[src/rtl/instr_fetch_unit_if.sv]
// Fetch-unit bundle: instruction-memory request side plus the decode-facing valid/ready stream.
// master = fetch unit, slave = memory/decode environment.
interface instr_fetch_unit_if #(
    parameter int unsigned ADDR_WIDTH = 32,
    parameter int unsigned DATA_WIDTH = 32
);
    logic [ADDR_WIDTH-1:0] imem_addr;
    logic [DATA_WIDTH-1:0] imem_rdata;
    logic                  imem_req;
    logic                  redirect_valid;
    logic [ADDR_WIDTH-1:0] redirect_pc;
    logic                  halt;
    logic                  inst_valid;
    logic                  inst_ready;
    logic [DATA_WIDTH-1:0] inst_data;
    logic [ADDR_WIDTH-1:0] inst_pc;

    modport master (
        output imem_addr, imem_req, inst_valid, inst_data, inst_pc,
        input  imem_rdata, redirect_valid, redirect_pc, halt, inst_ready
    );

    modport slave (
        input  imem_addr, imem_req, inst_valid, inst_data, inst_pc,
        output imem_rdata, redirect_valid, redirect_pc, halt, inst_ready
    );
endinterface

[src/rtl/instr_fetch_unit.sv]
// PC + prefetch FIFO: one word fetched per cycle, visible to decode one cycle after capture; fetch stalls when full or halted.
// Redirect flushes and overrides all. IFU_PERF_CNT_EN adds perf_fetch_cnt / perf_stall_cnt outputs.
module instr_fetch_unit #(
    parameter int unsigned           ADDR_WIDTH = 32,
    parameter int unsigned           DATA_WIDTH = 32,
    parameter int unsigned           FIFO_DEPTH = 4,
    parameter logic [ADDR_WIDTH-1:0] RESET_PC   = '0,
    parameter int unsigned           PC_STEP    = 1
) (
    input  logic               clk,
    input  logic               rst_n,
`ifdef IFU_PERF_CNT_EN
    output logic [31:0]        perf_fetch_cnt,
    output logic [31:0]        perf_stall_cnt,
`endif
    instr_fetch_unit_if.master bus
);
    localparam int unsigned PTR_W = $clog2(FIFO_DEPTH);
    localparam int unsigned CNT_W = PTR_W + 1;

    logic [ADDR_WIDTH-1:0] pc_q, pc_d;
    logic [PTR_W-1:0]      wr_ptr_q, wr_ptr_d;
    logic [PTR_W-1:0]      rd_ptr_q, rd_ptr_d;
    logic [CNT_W-1:0]      count_q, count_d;
    logic [ADDR_WIDTH-1:0] pc_mem_q  [FIFO_DEPTH];
    logic [ADDR_WIDTH-1:0] pc_mem_d  [FIFO_DEPTH];
    logic [DATA_WIDTH-1:0] dat_mem_q [FIFO_DEPTH];
    logic [DATA_WIDTH-1:0] dat_mem_d [FIFO_DEPTH];

    logic empty, full, push, pop;

    assign empty = (count_q == '0);
    assign full  = (count_q == CNT_W'(FIFO_DEPTH));
    // rst_n gates the request so memory sees no fetch while reset is held.
    assign push  = rst_n & ~bus.redirect_valid & ~bus.halt & ~full;
    assign pop   = ~bus.redirect_valid & ~empty & bus.inst_ready;

    assign bus.imem_addr  = pc_q;
    assign bus.imem_req   = push;
    assign bus.inst_valid = ~empty;
    assign bus.inst_data  = empty ? '0 : dat_mem_q[rd_ptr_q];
    assign bus.inst_pc    = empty ? '0 : pc_mem_q[rd_ptr_q];

    always_comb begin
        pc_d      = pc_q;
        wr_ptr_d  = wr_ptr_q;
        rd_ptr_d  = rd_ptr_q;
        count_d   = count_q;
        pc_mem_d  = pc_mem_q;
        dat_mem_d = dat_mem_q;
        if (bus.redirect_valid) begin
            pc_d     = bus.redirect_pc;
            wr_ptr_d = '0;
            rd_ptr_d = '0;
            count_d  = '0;
        end else begin
            if (push) begin
                pc_mem_d[wr_ptr_q]  = pc_q;
                dat_mem_d[wr_ptr_q] = bus.imem_rdata;
                wr_ptr_d            = wr_ptr_q + PTR_W'(1);
                pc_d                = pc_q + ADDR_WIDTH'(PC_STEP);
            end
            if (pop) begin
                rd_ptr_d = rd_ptr_q + PTR_W'(1);
            end
            count_d = count_q + CNT_W'(push) - CNT_W'(pop);
        end
    end

    always_ff @(posedge clk or negedge rst_n) begin
        if (!rst_n) begin
            pc_q      <= RESET_PC;
            wr_ptr_q  <= '0;
            rd_ptr_q  <= '0;
            count_q   <= '0;
            pc_mem_q  <= '{default: '0};
            dat_mem_q <= '{default: '0};
        end else begin
            pc_q      <= pc_d;
            wr_ptr_q  <= wr_ptr_d;
            rd_ptr_q  <= rd_ptr_d;
            count_q   <= count_d;
            pc_mem_q  <= pc_mem_d;
            dat_mem_q <= dat_mem_d;
        end
    end

`ifdef IFU_PERF_CNT_EN
    logic [31:0] perf_fetch_q, perf_fetch_d;
    logic [31:0] perf_stall_q, perf_stall_d;

    always_comb begin
        perf_fetch_d = perf_fetch_q + 32'(push);
        perf_stall_d = perf_stall_q + 32'(empty & bus.inst_ready);
    end

    always_ff @(posedge clk or negedge rst_n) begin
        if (!rst_n) begin
            perf_fetch_q <= '0;
            perf_stall_q <= '0;
        end else begin
            perf_fetch_q <= perf_fetch_d;
            perf_stall_q <= perf_stall_d;
        end
    end

    assign perf_fetch_cnt = perf_fetch_q;
    assign perf_stall_cnt = perf_stall_q;
`endif
endmodule

[src/flat_wrapper.sv]
// flat-port wrapper written by rule: the top's interface ports become plain ports
module instr_fetch_unit_flat 
#(
    parameter int unsigned           ADDR_WIDTH = 32,
    parameter int unsigned           DATA_WIDTH = 32,
    parameter int unsigned           FIFO_DEPTH = 4,
    parameter logic [ADDR_WIDTH-1:0] RESET_PC   = '0,
    parameter int unsigned           PC_STEP    = 1
)
  (clk, rst_n, bus_imem_addr, bus_imem_req, bus_inst_valid, bus_inst_data, bus_inst_pc, bus_imem_rdata, bus_redirect_valid, bus_redirect_pc, bus_halt, bus_inst_ready);
  instr_fetch_unit_if #(.ADDR_WIDTH(ADDR_WIDTH), .DATA_WIDTH(DATA_WIDTH)) bus_i ();
  input  logic clk;
  input  logic rst_n;
  output wire logic [$bits(bus_i.imem_addr)-1:0] bus_imem_addr;
  output wire logic [$bits(bus_i.imem_req)-1:0] bus_imem_req;
  output wire logic [$bits(bus_i.inst_valid)-1:0] bus_inst_valid;
  output wire logic [$bits(bus_i.inst_data)-1:0] bus_inst_data;
  output wire logic [$bits(bus_i.inst_pc)-1:0] bus_inst_pc;
  input wire logic [$bits(bus_i.imem_rdata)-1:0] bus_imem_rdata;
  input wire logic [$bits(bus_i.redirect_valid)-1:0] bus_redirect_valid;
  input wire logic [$bits(bus_i.redirect_pc)-1:0] bus_redirect_pc;
  input wire logic [$bits(bus_i.halt)-1:0] bus_halt;
  input wire logic [$bits(bus_i.inst_ready)-1:0] bus_inst_ready;
  assign bus_imem_addr = bus_i.imem_addr;
  assign bus_imem_req = bus_i.imem_req;
  assign bus_inst_valid = bus_i.inst_valid;
  assign bus_inst_data = bus_i.inst_data;
  assign bus_inst_pc = bus_i.inst_pc;
  assign bus_i.imem_rdata = bus_imem_rdata;
  assign bus_i.redirect_valid = bus_redirect_valid;
  assign bus_i.redirect_pc = bus_redirect_pc;
  assign bus_i.halt = bus_halt;
  assign bus_i.inst_ready = bus_inst_ready;
  instr_fetch_unit #(.ADDR_WIDTH(ADDR_WIDTH), .DATA_WIDTH(DATA_WIDTH), .FIFO_DEPTH(FIFO_DEPTH), .RESET_PC(RESET_PC), .PC_STEP(PC_STEP)) u_core (.clk(clk), .rst_n(rst_n), .bus(bus_i));
endmodule
[config.mk]
export PLATFORM = ihp-sg13g2
export DESIGN_NAME = instr_fetch_unit_flat
export DESIGN_NICKNAME = d
export VERILOG_FILES = /design/src/rtl/instr_fetch_unit_if.sv /design/src/rtl/instr_fetch_unit.sv /design/src/flat_wrapper.sv
export SDC_FILE = /design/constraint.sdc
export NUM_CORES = 1
export LEC_CHECK = 0
export ABC_AREA = 1
export BUFFER_PORTS_ARGS = -buffer_cell sg13g2_buf_2
export CELL_PAD_IN_SITES_DETAIL_PLACEMENT = 1
export CELL_PAD_IN_SITES_GLOBAL_PLACEMENT = 1
export CORE_ASPECT_RATIO = 0.8
export CORE_MARGIN = 18
export CORE_UTILIZATION = 50
export CTS_CLUSTER_DIAMETER = 50
export DETAILED_ROUTE_END_ITERATION = 12
export PLACE_DENSITY = 0.95
export RECOVER_POWER = 25
export SYNTH_ARGS = -nofsm -noshare
export SYNTH_HDL_FRONTEND = slang
export SYNTH_SLANG_ARGS = --single-unit
[constraint.sdc]
create_clock -name clk -period 3.7 [get_ports clk]
set_input_delay 0.185 -clock clk [delete_from_list [all_inputs] [get_ports clk]]
set_output_delay 0.185 -clock clk [all_outputs]
set_load 0.05 [all_outputs]
After elaboration in Yosys (flattened, before gate mapping)

Cells that the tools add are included.

$add $sub $neg: 5
Multipliers: 0
Divide/modulo/power cells: 0
Order comparisons: 3
Eq/ne operators: 1
Shift operators: 0
Multiplexer cells: 19
Bitwise gates (word level): 11
Reduce and logical (&&, ||, !) cells: 5

Operators with widths:

| cell                    | count |
|---|---|
| $mux W32                | 9 |
| $bwmux W128             | 2 |
| $bmux W32 S2            | 2 |
| $demux W32 S2           | 1 |
| $add A32 B1 Y32 const B | 1 |
| $mux W2                 | 4 |
| $ge A3 B3 Y1 const B    | 2 |
| $not A2 Y3              | 2 |
| $and A1 B1 Y1           | 5 |
| $add A2 B1 Y2 const B   | 2 |
| $not A1 Y1              | 4 |
| $reduce_bool A2 Y1      | 2 |
| $add A3 B1 Y3           | 1 |
| $eq A3 B3 Y1 const B    | 1 |
| $logic_not A3 Y1        | 1 |
| $lt A3 B1 Y1 const B    | 1 |
| $mux W3                 | 1 |
| $sub A3 B1 Y3           | 1 |
| $reduce_and A2 Y1       | 1 |
| $logic_and A1 B1 Y1     | 1 |

Register bits after elaboration: 295
Latch bits: 0
RAM bits: 0
Bits in read-only memories: 0
Input bits: 69
Output and inout bits: 98
Memories: 0

Logic depth before layout (Yosys ltp)

Gate-level depths: netlist of the first run.

Word-level depth: 7
Gate-level depth with buffers: 17
Mapped depth without buffers: 16

Worst setup path before layout of the first run

Ideal clock, no wire load.

Path kind: reg2reg
Start: register u_core.pc_q[2] (netlist: u_core.bus.imem_addr[2])
End: register u_core.pc_q[28] (netlist: u_core.bus.imem_addr[28])
Setup time: 128 ps
Arrival: 2583 ps
Required time: 3572 ps
Path slack: 988 ps
Cell stages (with the launch flop): 17
Period minus slack after synthesis: 2712 ps
Path through: dfrbpq_1 -> inv_2 -> nor3_2 -> nand4_1 -> nor3_2 -> nand4_1 -> nor3_2 -> nand4_1 -> buf_4 -> nor3_2 -> nand4_1 -> nor3_2 -> nand3_1 -> nor2_2 -> nand2_2 -> xnor2_1 -> o21ai_1

Longest elaborated chain between the ends: 3

Ends and longest elaborated chain:

| element                | RTL line               | source |
|---|---|---|
| start, declared        | instr_fetch_unit.sv:21 | `logic [ADDR_WIDTH-1:0] pc_q, pc_d;` |
| start signal, assigned | instr_fetch_unit.sv:79 | `pc_q <= pc_d;` |
| $add A32 B1 Y32        | instr_fetch_unit.sv:61 | `pc_d = pc_q + ADDR_WIDTH'(PC_STEP);` |
| $mux W32               | instr_fetch_unit.sv:57 | `if (push) begin` |
| $mux W32               | instr_fetch_unit.sv:51 | `if (bus.redirect_valid) begin` |

Every way passes these cells. The select of a mux whose other input is x is not followed.
A chain may end at the register's enable or synchronous reset.

Worst setup path after layout of the first run

Start: register u_core.pc_q[0] (netlist: u_core.bus.imem_addr[0])
End: register u_core.pc_q[30] (netlist: u_core.bus.imem_addr[30])

Same word-level chain as after synthesis.

==> out/qor.yml, run 1 <==
status: "finished, final reports clean"
ys_ff_latch: 295
synth_area_leader_cell: "dfrbpq_1"
diodes: 0
setup-tns-final_ps: 0
syn-cell-area_um2: 25500
drt-initial-drc-count: 1136
setup_viol: 0
vias: 13400
grtUsageTotal_pct: 12.3
drive_gt1_share_pct: 11.0
finalMaxSlewViolations: 0
syn_nets: 1704
finalCriticalPeriod_ps: 3310
rsz0062_at_grt: "no"
fmax_ghz: 0.302
syn_inst: 1635
hold_end: "u_core.bus.imem_addr[13]"
worst_pin_slew_ps: 388
portBuffers: 166
finalWirelength_um: 66100
final_area_um2: 30300
cap_violations: 0
pre_cts_slack_ps: 462
synth.distinct_cells: 22
hold_viol: 0
seq_area_frac_synth_pct: 56.7
postLayoutCoreUtil_pct: 60.1
grt-ovfl-total: 0
die-area_um2: 68700
cts_tree: "done"
cts_buffers: 53
critPathMaxFanout: 5
path_clk_slew_ps: 30
drcViolationCount: 0
postPlaceCellArea_um2: 27700
fp.dieW_um: 288
finalCritPeriodShare_pct: 89.4
clk_latency_ps: 330
crit_arrival_ps: 3510
worst_slack_ps: 391
drt_first_pass_iters: 5
path_class: "reg2reg"
hpwlAfterDp_um: 45500
routed_via_density: 6.76
io_pins: 167
timing.rr.end: "u_core.bus.imem_addr[30]"
place.gp.congestion: 0.507
routedWlPerCell_um: 33.5
hold_class: "in2reg"
r2r_cells: 17
slew_headroom_pct: 84.5
irDropWorstVdd_uv: 9700
cts_resized: 0
fill_cells: 3360
num_tap_cells: 0
whs_path_depth: 3
power_uw: 11900
ys.flop_type: "dfrbpq_1"
yosys-top-cells-area: "dfrbpq_1, o21ai_1, a21oi_1"
grt_pass1_wl_um: 102000
areaGrowthSynthToFinish_pct: 18.9
core_area_um2: 50500
p_per_area_nw_per_um2: 392
grt_pass1_vias: 13800
clock_sinks: 295
cp-start-kind: "flop"
drv_fanout: 0
cts_root_buf: "buf_8"
cp-end-kind: "flop"
power.leakage_uw: 1.23
ctsLongestPathBuffers: 3
hold_path_startpoint: "bus_redirect_pc[13]"
nets: 2019
required_ps: 3900
syn_area_per_cell_um2: 15.6
reg2reg_slack_ps: 390
cts_hold_buffers: 0
grt_max_degree: 9
antenna_found_initial: 0
synth_top_area_share_pct: 56.7
initial_core_util_pct: 50.5
finClkSkew_ps: 14.9
ant_nets: 0
num_rows: 53
synth-warning-count: 1
die_y_um: 238
h-tree-depth: 3
r2r_start: "u_core.bus.imem_addr[0]"
[critical path, stage by stage (launching register included)]
cell      delay (ps)
dfrbpq_1         210
nand2_2          110
nor3_2           130
nand4_1          320
nor3_2           240
nand4_1          300
nor3_2           200
nand4_1          150
buf_4            120
nor3_2           150
nand4_1          330
nor3_2           200
nand3_1          250
nor3_2           180
inv_1             90
nand2_1           50
nand3_1           90
nand2_1           60
[registers in the layout (all words and copies together) (netlist names)]
name / flops
u_core.dat_mem_q: 128
u_core.pc_mem_q: 128
u_core.bus.imem_addr: 32
u_core.count_q: 3
u_core.rd_ptr_q: 2
u_core.wr_ptr_q: 2
[power by group]
part	internal, µW	switching [µW]	total [µW]
combinational	885	1960	2850
clock	2250	1090	3340
sequential	5390	309	5700
total	8520	3360	11900
[area by class of cell]
type | instances | area [µm²] | share of cell area, %
Timing Repair Buffer | 382 | 3020 | 9.96
Clock buffer | 64 | 2600 | 8.57
Sequential cell | 295 | 14500 | 47.7
Multi-Input combinational cell | 1071 | 9350 | 30.8
Inverter | 147 | 806 | 2.66
Clock inverter | 16 | 103 | 0.341
[metal layers]
layer	global-route usage [%]	vias to the layer above	wire [µm]
Metal2	32.8	6623	36500
Metal4	0.449	2	2830
Metal3	17.5	423	26800
Metal5	0	-	1
Metal1	-	6312	-
[cells in the final DEF (no fill, tap or decap)]
| cell type | count |
|---|---|
| dfrbpq_1 | 295 |
| o21ai_1 | 284 |
| buf_1 | 248 |
| nand2_1 | 232 |
| a21oi_1 | 200 |
| inv_1 | 153 |
| buf_2 | 133 |
| nand2b_1 | 130 |
| nand3_1 | 83 |
| nor2_1 | 74 |
| buf_16 | 50 |
| a22oi_1 | 31 |
| buf_8 | 14 |
| xnor2_1 | 12 |
| inv_2 | 9 |
| nor3_1 | 6 |
| nor3_2 | 6 |
| nand4_1 | 4 |
| and2_1 | 3 |
| nand2_2 | 3 |
| nor2b_1 | 1 |
| nor2_2 | 1 |
| a221oi_1 | 1 |
| inv_4 | 1 |
| buf_4 | 1 |
[cell usage after synthesis (3+ instances only)]
library cell / instances
a21oi_1: 200
o21ai_1: 284
dfrbpq_1: 295
nor3_2: 6
inv_1: 144
inv_2: 3
nor3_1: 6
nand2_2: 3
nor2_1: 74
and2_1: 3
nand4_1: 4
nand2b_1: 130
xnor2_1: 12
nand3_1: 83
buf_1: 120
nand2_1: 232
a22oi_1: 31
[cells by family after synthesis]
group,share of synthesized area (%)
flops,56.7
compound gates,18.6
xor+xnor,0.683
simple gates,17.4
buf+inv,6.67
[metrics by stage]
step | std cells | hold WS (ps)
floorplan | 1635 | 262
global placement | 1892 | 273
detailed placement | 1892 | 279
CTS | 1972 | 52.7
global route | 1975 | 60.1
finish | 1975 | 74.5
[what timing repair did]
item                       4_1_cts  5_1_grt
hold endpoints to repair         0        0
setup endpoints to repair        0        1
setup buffers                    0        3
[worst max-delay path by stage]
stage,start,endpoint,slack [ps],cells past startpoint
4_1_cts,u_core.bus.imem_addr[2],u_core.bus.imem_addr[28],340,15
2_1_floorplan,u_core.bus.imem_addr[2],u_core.bus.imem_addr[28],990,16
5_1_grt,u_core.bus.imem_addr[1],u_core.bus.imem_addr[28],150,16
3_5_place_dp,u_core.bus.imem_addr[0],u_core.bus.imem_addr[28],460,15
3_3_place_gp,u_core.bus.imem_addr[0],u_core.bus.imem_addr[31],770,16
6_report,u_core.bus.imem_addr[0],u_core.bus.imem_addr[30],390,17
No activity file was read; power rests on OpenSTA's default activity.
==> inputs of run 2 (changes only) <==
--- a/config.mk
+++ b/config.mk
@@ -12,6 +12,7 @@
 export CORE_ASPECT_RATIO = 0.8
 export CORE_MARGIN = 18
 export CORE_UTILIZATION = 50
+export CTS_BUF_LIST = sg13g2_buf_8
 export CTS_CLUSTER_DIAMETER = 50
 export DETAILED_ROUTE_END_ITERATION = 12
 export PLACE_DENSITY = 0.95
==> run 2 against run 1 <==
  * Combinational power down 2%
  * Setup slack got worse by 140 ps
  * Hold slack improved by 26 ps
  * Power is 11% lower
  * Die area did not move
  * Sequential share of layout area is 1.9 points higher
  * Critical path depth is 1 lower
  * Sequential power is essentially flat
  * Via count shrank 4.2%
  * Critical path type unchanged
==> out/qor.yml, run 2 (same netlist as run 1, synthesis figures left out) <==
status: "finished, final reports clean"
slowest_delay_ps: 380
finClkSkew_ps: 16.7
grtUsageTotal_pct: 11.4
portBuffers: 166
postPlaceCellArea_um2: 27700
routedWlPerCell_um: 30.8
power.leakage_uw: 1.27
layout_commonest_cell: "dfrbpq_1"
num_tap_cells: 0
rsz0062_at_grt: "no"
crit_end: "u_core.bus.imem_addr[30]"
die-area_um2: 68700
fp.dieW_um: 288
timing.rr.end: "u_core.bus.imem_addr[30]"
drt-initial-drc-count: 841
worst_slack_ps: 255
ctsLongestPathBuffers: 3
p_per_area_nw_per_um2: 364
postLayoutCoreUtil_pct: 57.8
core_area_um2: 50500
vias: 12800
initial_core_util_pct: 50.5
crit_family: "simple AND/OR/NAND/NOR gates"
drcViolationCount: 0
grt_pass1_wl_um: 95400
critPathMaxFanout: 7
metal2_usage_pct: 29.7
h-tree-depth: 3
slew_headroom_pct: 82.6
crit_chain: "inv_2, nor3_2, nand4_1, nor3_2, nand4_1, nor3_2, nand4_1, nor3_2, nand4_1, nor3_2, nand3_1, nor3_2, inv_1, nand2_1, nand3_1, nand2_1"
io_pins: 167
die_y_um: 238
setup-tns-final_ps: 0
irDropWorstVdd_uv: 6310
cp-start-kind: "flop"
clock_sinks: 295
grt_util_metal4_pct: 0.368
clk_latency_ps: 300
cts_setup_buffers: 0
fmax_ghz: 0.290
nets: 2016
reg2reg_slack_ps: 250
hold_path_startpoint: "bus_redirect_pc[13]"
cts_buffers: 53
metal4WireLength_um: 2050
drt_first_pass_iters: 5
grt_max_degree: 9
routed_via_density: 6.49
antenna_found_initial: 0
final_area_um2: 29200
hpwlAfterDp_um: 45500
areaGrowthSynthToFinish_pct: 14.5
r2r_cells: 16
drv_fanout: 0
grt_pass1_vias: 13500
path_depth: 16
path_class: "reg2reg"
finalCriticalPeriod_ps: 3450
grt.busiest_layer: "Metal2"
wl_metal3_um: 25500
ant_nets: 0
drive_gt1_share_pct: 11.0
finalCritPeriodShare_pct: 93.1
place.gp.congestion: 0.507
finalMaxSlewViolations: 0
diodes: 0
setup.worst_path.start: "u_core.bus.imem_addr[2]"
cp-end-kind: "flop"
pre_cts_slack_ps: 462
cts_tree: "done"
cts_root_buf: "buf_8"
cts_resized: 0
num_rows: 53
worst_pin_slew_ps: 436
crit_top_cell: "nor3_2"
crit_arrival_ps: 3610
grt_util_metal3_pct: 17.0
crit_slowest_cell: "nand4_1"
setup_viol: 0
r2r_start: "u_core.bus.imem_addr[2]"
finalWirelength_um: 60700
hold_class: "in2reg"
cts_hold_buffers: 0
path_buf_inv: 2
grt-ovfl-total: 0
required_ps: 3870
mostFrequentLayoutCells: "dfrbpq_1, o21ai_1, buf_1"
wirelength_metal2_um: 33100
hold_viol: 0
path_clk_slew_ps: 30
cap_violations: 0
run 2: cell types whose count changed in the layout (fill, tap and decap cells not counted), sizes merged:
cell / change
buf: -5
inv: +2
run 2: worst min-delay path: cells and delay by family:
| kind | cells | cell delay, ps |
|---|---|---|
| simple gates | 1 | 40 |
| buf+inv | 1 | 50 |
| compound gates | 1 | 60 |
run 2: how the worst min path moves through the flow:
stage                                          end  slack [ps]  depth (start not counted)
after floorplan                 u_core.rd_ptr_q[1]         260                          1
after global placement          u_core.rd_ptr_q[1]         270                          1
after detailed placement      u_core.pc_mem_q[100]         280                          2
after CTS                 u_core.bus.imem_addr[13]          80                          3
after global routing      u_core.bus.imem_addr[18]          70                          3
final                     u_core.bus.imem_addr[13]         100                          3
run 2: layout make-up:
class,instances,area (µm²)
timing repair buffer,379,2990
multi-input combinational,1071,9350
inverter,147,806
sequential,295,14500
clock inverter,18,132
fill,3451,21300
clock buffer,62,1460
run 2: routing by layer:
layer	vias up	share of wire, %
Metal1	6305	-
Metal2	6181	55
Metal3	299	42
Metal4	8	3.4
Metal5	-	0.11
run 2: per-stage QoR:
| stage | hold WS, ps | instances | power [µW] |
|---|---|---|---|
| after global routing | 70.0 | 1972 | 11100 |
| after floorplan | 262 | 1635 | 7490 |
| after global placement | 273 | 1892 | 8340 |
| final | 101 | 1972 | 10600 |
| after CTS | 76.0 | 1972 | 10600 |
| after detailed placement | 279 | 1892 | 8480 |
run 2: power breakdown:
| part | switching (µW) | internal (µW) |
|---|---|---|
| Combinational | 1900 | 885 |
| Sequential | 293 | 5380 |
| Clock | 904 | 1260 |
==> inputs of run 3 (changes only) <==
--- a/config.mk
+++ b/config.mk
@@ -5,7 +5,7 @@
 export SDC_FILE = /design/constraint.sdc
 export NUM_CORES = 1
 export LEC_CHECK = 0
-export ABC_AREA = 1
+export ABC_AREA = 0
 export BUFFER_PORTS_ARGS = -buffer_cell sg13g2_buf_2
 export CELL_PAD_IN_SITES_DETAIL_PLACEMENT = 1
 export CELL_PAD_IN_SITES_GLOBAL_PLACEMENT = 1
@@ -15,7 +15,7 @@
 export CTS_BUF_LIST = sg13g2_buf_8
 export CTS_CLUSTER_DIAMETER = 50
 export DETAILED_ROUTE_END_ITERATION = 12
-export PLACE_DENSITY = 0.95
+export PLACE_DENSITY = 0.9
 export RECOVER_POWER = 25
 export SYNTH_ARGS = -nofsm -noshare
 export SYNTH_HDL_FRONTEND = slang
==> run 3 against run 2 <==
  * Die area is 1.4% higher
  * Power is 24% lower
  * Non-clock buffer count is 60 lower
  * Setup slack better by 1300 ps
  * Critical path type is now reg2out
  * Critical endpoint is now bus_inst_pc[17]
  * Largest power group unchanged
  * Highest routed layer is now Metal4
==> out/qor.yml, run 3 <==
finalMaxSlewViolations: 0
slew_headroom_pct: 81.0
path_class: "reg2out"
nets: 1342
metal4WireLength_um: 765
rsz0062_at_grt: "no"
routed_via_density: 6.91
finalWirelength_um: 51400
wl_metal3_um: 23200
hpwlAfterDp_um: 38800
grt-ovfl-total: 0
h-tree-depth: 3
ys.flop_type: "dfrbpq_1"
syn-cell-area_um2: 25900
place.gp.congestion: 0.518
cts_root_buf: "buf_8"
fp.dieW_um: 291
setup-tns-final_ps: 0
grtUsageTotal_pct: 9.60
cts_hold_buffers: 0
ys_ff_latch: 295
finalCriticalPeriod_ps: 2180
die_y_um: 240
path_clk_slew_ps: 30
drt_first_pass_iters: 4
mostFrequentLayoutCells: "dfrbpq_1, mux2_1, buf_2"
cts_resized: 0
vias: 8883
cap_violations: 0
drv_fanout: 0
synth_area_leader_cell: "dfrbpq_1"
grt_max_degree: 9
num_rows: 53
finalCritPeriodShare_pct: 59.0
seq_area_frac_synth_pct: 55.7
yosysMostFrequentCell: "dfrbpq_1"
cp-start-kind: "flop"
required_ps: 3510
cts_setup_buffers: 0
core_area_um2: 50900
portBuffers: 166
synthMuxAreaShare_pct: 27.6
ctsLongestPathBuffers: 3
syn_nets: 1078
ys_top_cells_by_count: "dfrbpq_1, mux2_1, and2_1"
syn_area_per_cell_um2: 25.7
hold_viol: 0
grt_pass1_vias: 9938
die-area_um2: 69600
routedWlPerCell_um: 40.0
syn_inst: 1009
clock_sinks: 295
fmax_ghz: 0.458
synth_top_area_share_pct: 55.7
drive_gt1_share_pct: 18.0
synth-warning-count: 1
final_area_um2: 28300
yosys-top-cells-area: "dfrbpq_1, mux2_1, mux4_1"
antenna_found_initial: 0
synth_xor_xnor_area_share_pct: 1.79
cp-end-kind: "primary output"
areaGrowthSynthToFinish_pct: 9.18
synth_comb_area_leader: "multiplexers"
setup_viol: 0
p_per_area_nw_per_um2: 286
finClkSkew_ps: 15.5
drt-initial-drc-count: 424
synthSimpleGateAreaFrac_pct: 7.36
critPathMaxFanout: 8
synth.distinct_cells: 33
status: "finished, final reports clean"
grt_pass1_wl_um: 78400
cts_tree: "done"
ant_nets: 0
initial_core_util_pct: 51.0
synth_compound_area_share_pct: 1.50
hold_class: "in2reg"
wirelength_metal2_um: 27400
diodes: 0
io_pins: 167
postPlaceCellArea_um2: 27100
cts_buffers: 49
clk_latency_ps: 290
layout_commonest_cell: "dfrbpq_1"
crit_arrival_ps: 2000
irDropWorstVdd_uv: 4490
num_tap_cells: 0
drcViolationCount: 0
power.leakage_uw: 1.48
worst_pin_slew_ps: 477
[run 3: cell types whose count changed after synthesis, moves of 62 or more]
cell,before,now
nand2b_1,130,7
a21oi_1,200,6
nand2_1,232,43
inv_1,144,11
o21ai_1,284,31
mux4_1,0,64
and2_1,3,68
buf_1,120,34
nand3_1,83,12
nor2_1,74,12
mux2_1,0,260
[run 3: through the flow]
step | utilization (%) | total power, µW | hold WS (ps) | setup slack [ps] | std cells
after floorplan | - | 5970 | 282 | 2280 | 1009
after global placement | 53.2 | 6260 | 308 | 1640 | 1222
after detailed placement | 53.2 | 6310 | 310 | 1520 | 1222
after CTS | 55.7 | 8100 | 39.9 | 1450 | 1286
after global routing | 55.6 | 8330 | 41.1 | 1350 | 1286
final | 55.6 | 8090 | 57.1 | 1520 | 1286
[run 3: routing by layer]
layer   global-route usage, %  vias up  part of all wire, %
Metal2                   23.8     4331                   53
Metal3                   15.5      116                   45
Metal4                      0        0                  1.5
Metal1                      -     4436                    -
Metal5                      0        -                    0
[run 3: kinds of logic after synthesis]
logic type                Yosys count
AOI/OAI and AO/OA                  41
xor gates and xnor gates           32
buffers and inverters             118
DFF                               295
muxes                             324
and+or+nand+nor                   199
[run 3: worst paths after layout]
kind                                       from                  endpoint  slack [ps]  cells past startpoint
max in group asynchronous                 rst_n       u_core.pc_mem_q[11]        1960                      7
max reg2reg                   u_core.count_q[1]      u_core.dat_mem_q[69]        1760                      7
min reg2reg                u_core.dat_mem_q[33]      u_core.dat_mem_q[33]         320                      1
min in group asynchronous                 rst_n       u_core.pc_mem_q[60]         210                      1
max                          u_core.rd_ptr_q[0]           bus_inst_pc[17]        1520                      6
min                         bus_redirect_pc[24]  u_core.bus.imem_addr[24]          60                      3
[run 3: cell type report]
type | count | area [µm²]
fill | 2913 | 22600
sequential | 295 | 14500
multi-input combinational | 596 | 9920
timing repair buffer | 319 | 2610
clock buffer | 49 | 1160
clock inverter | 15 | 98.0
inverter | 12 | 67.1
[run 3: critical path: stages, from the launching register on]
cell      delay (ps)
dfrbpq_1         350
buf_1            290
buf_2            270
buf_1            280
mux4_1           300
and2_1            90
buf_2            140
[run 3: where the power goes]
part / internal, µW / switching, µW / total [µW]
logic: 556 / 506 / 1060
registers: 4990 / 221 / 5210
clock network: 994 / 825 / 1820
total: 6540 / 1550 / 8090
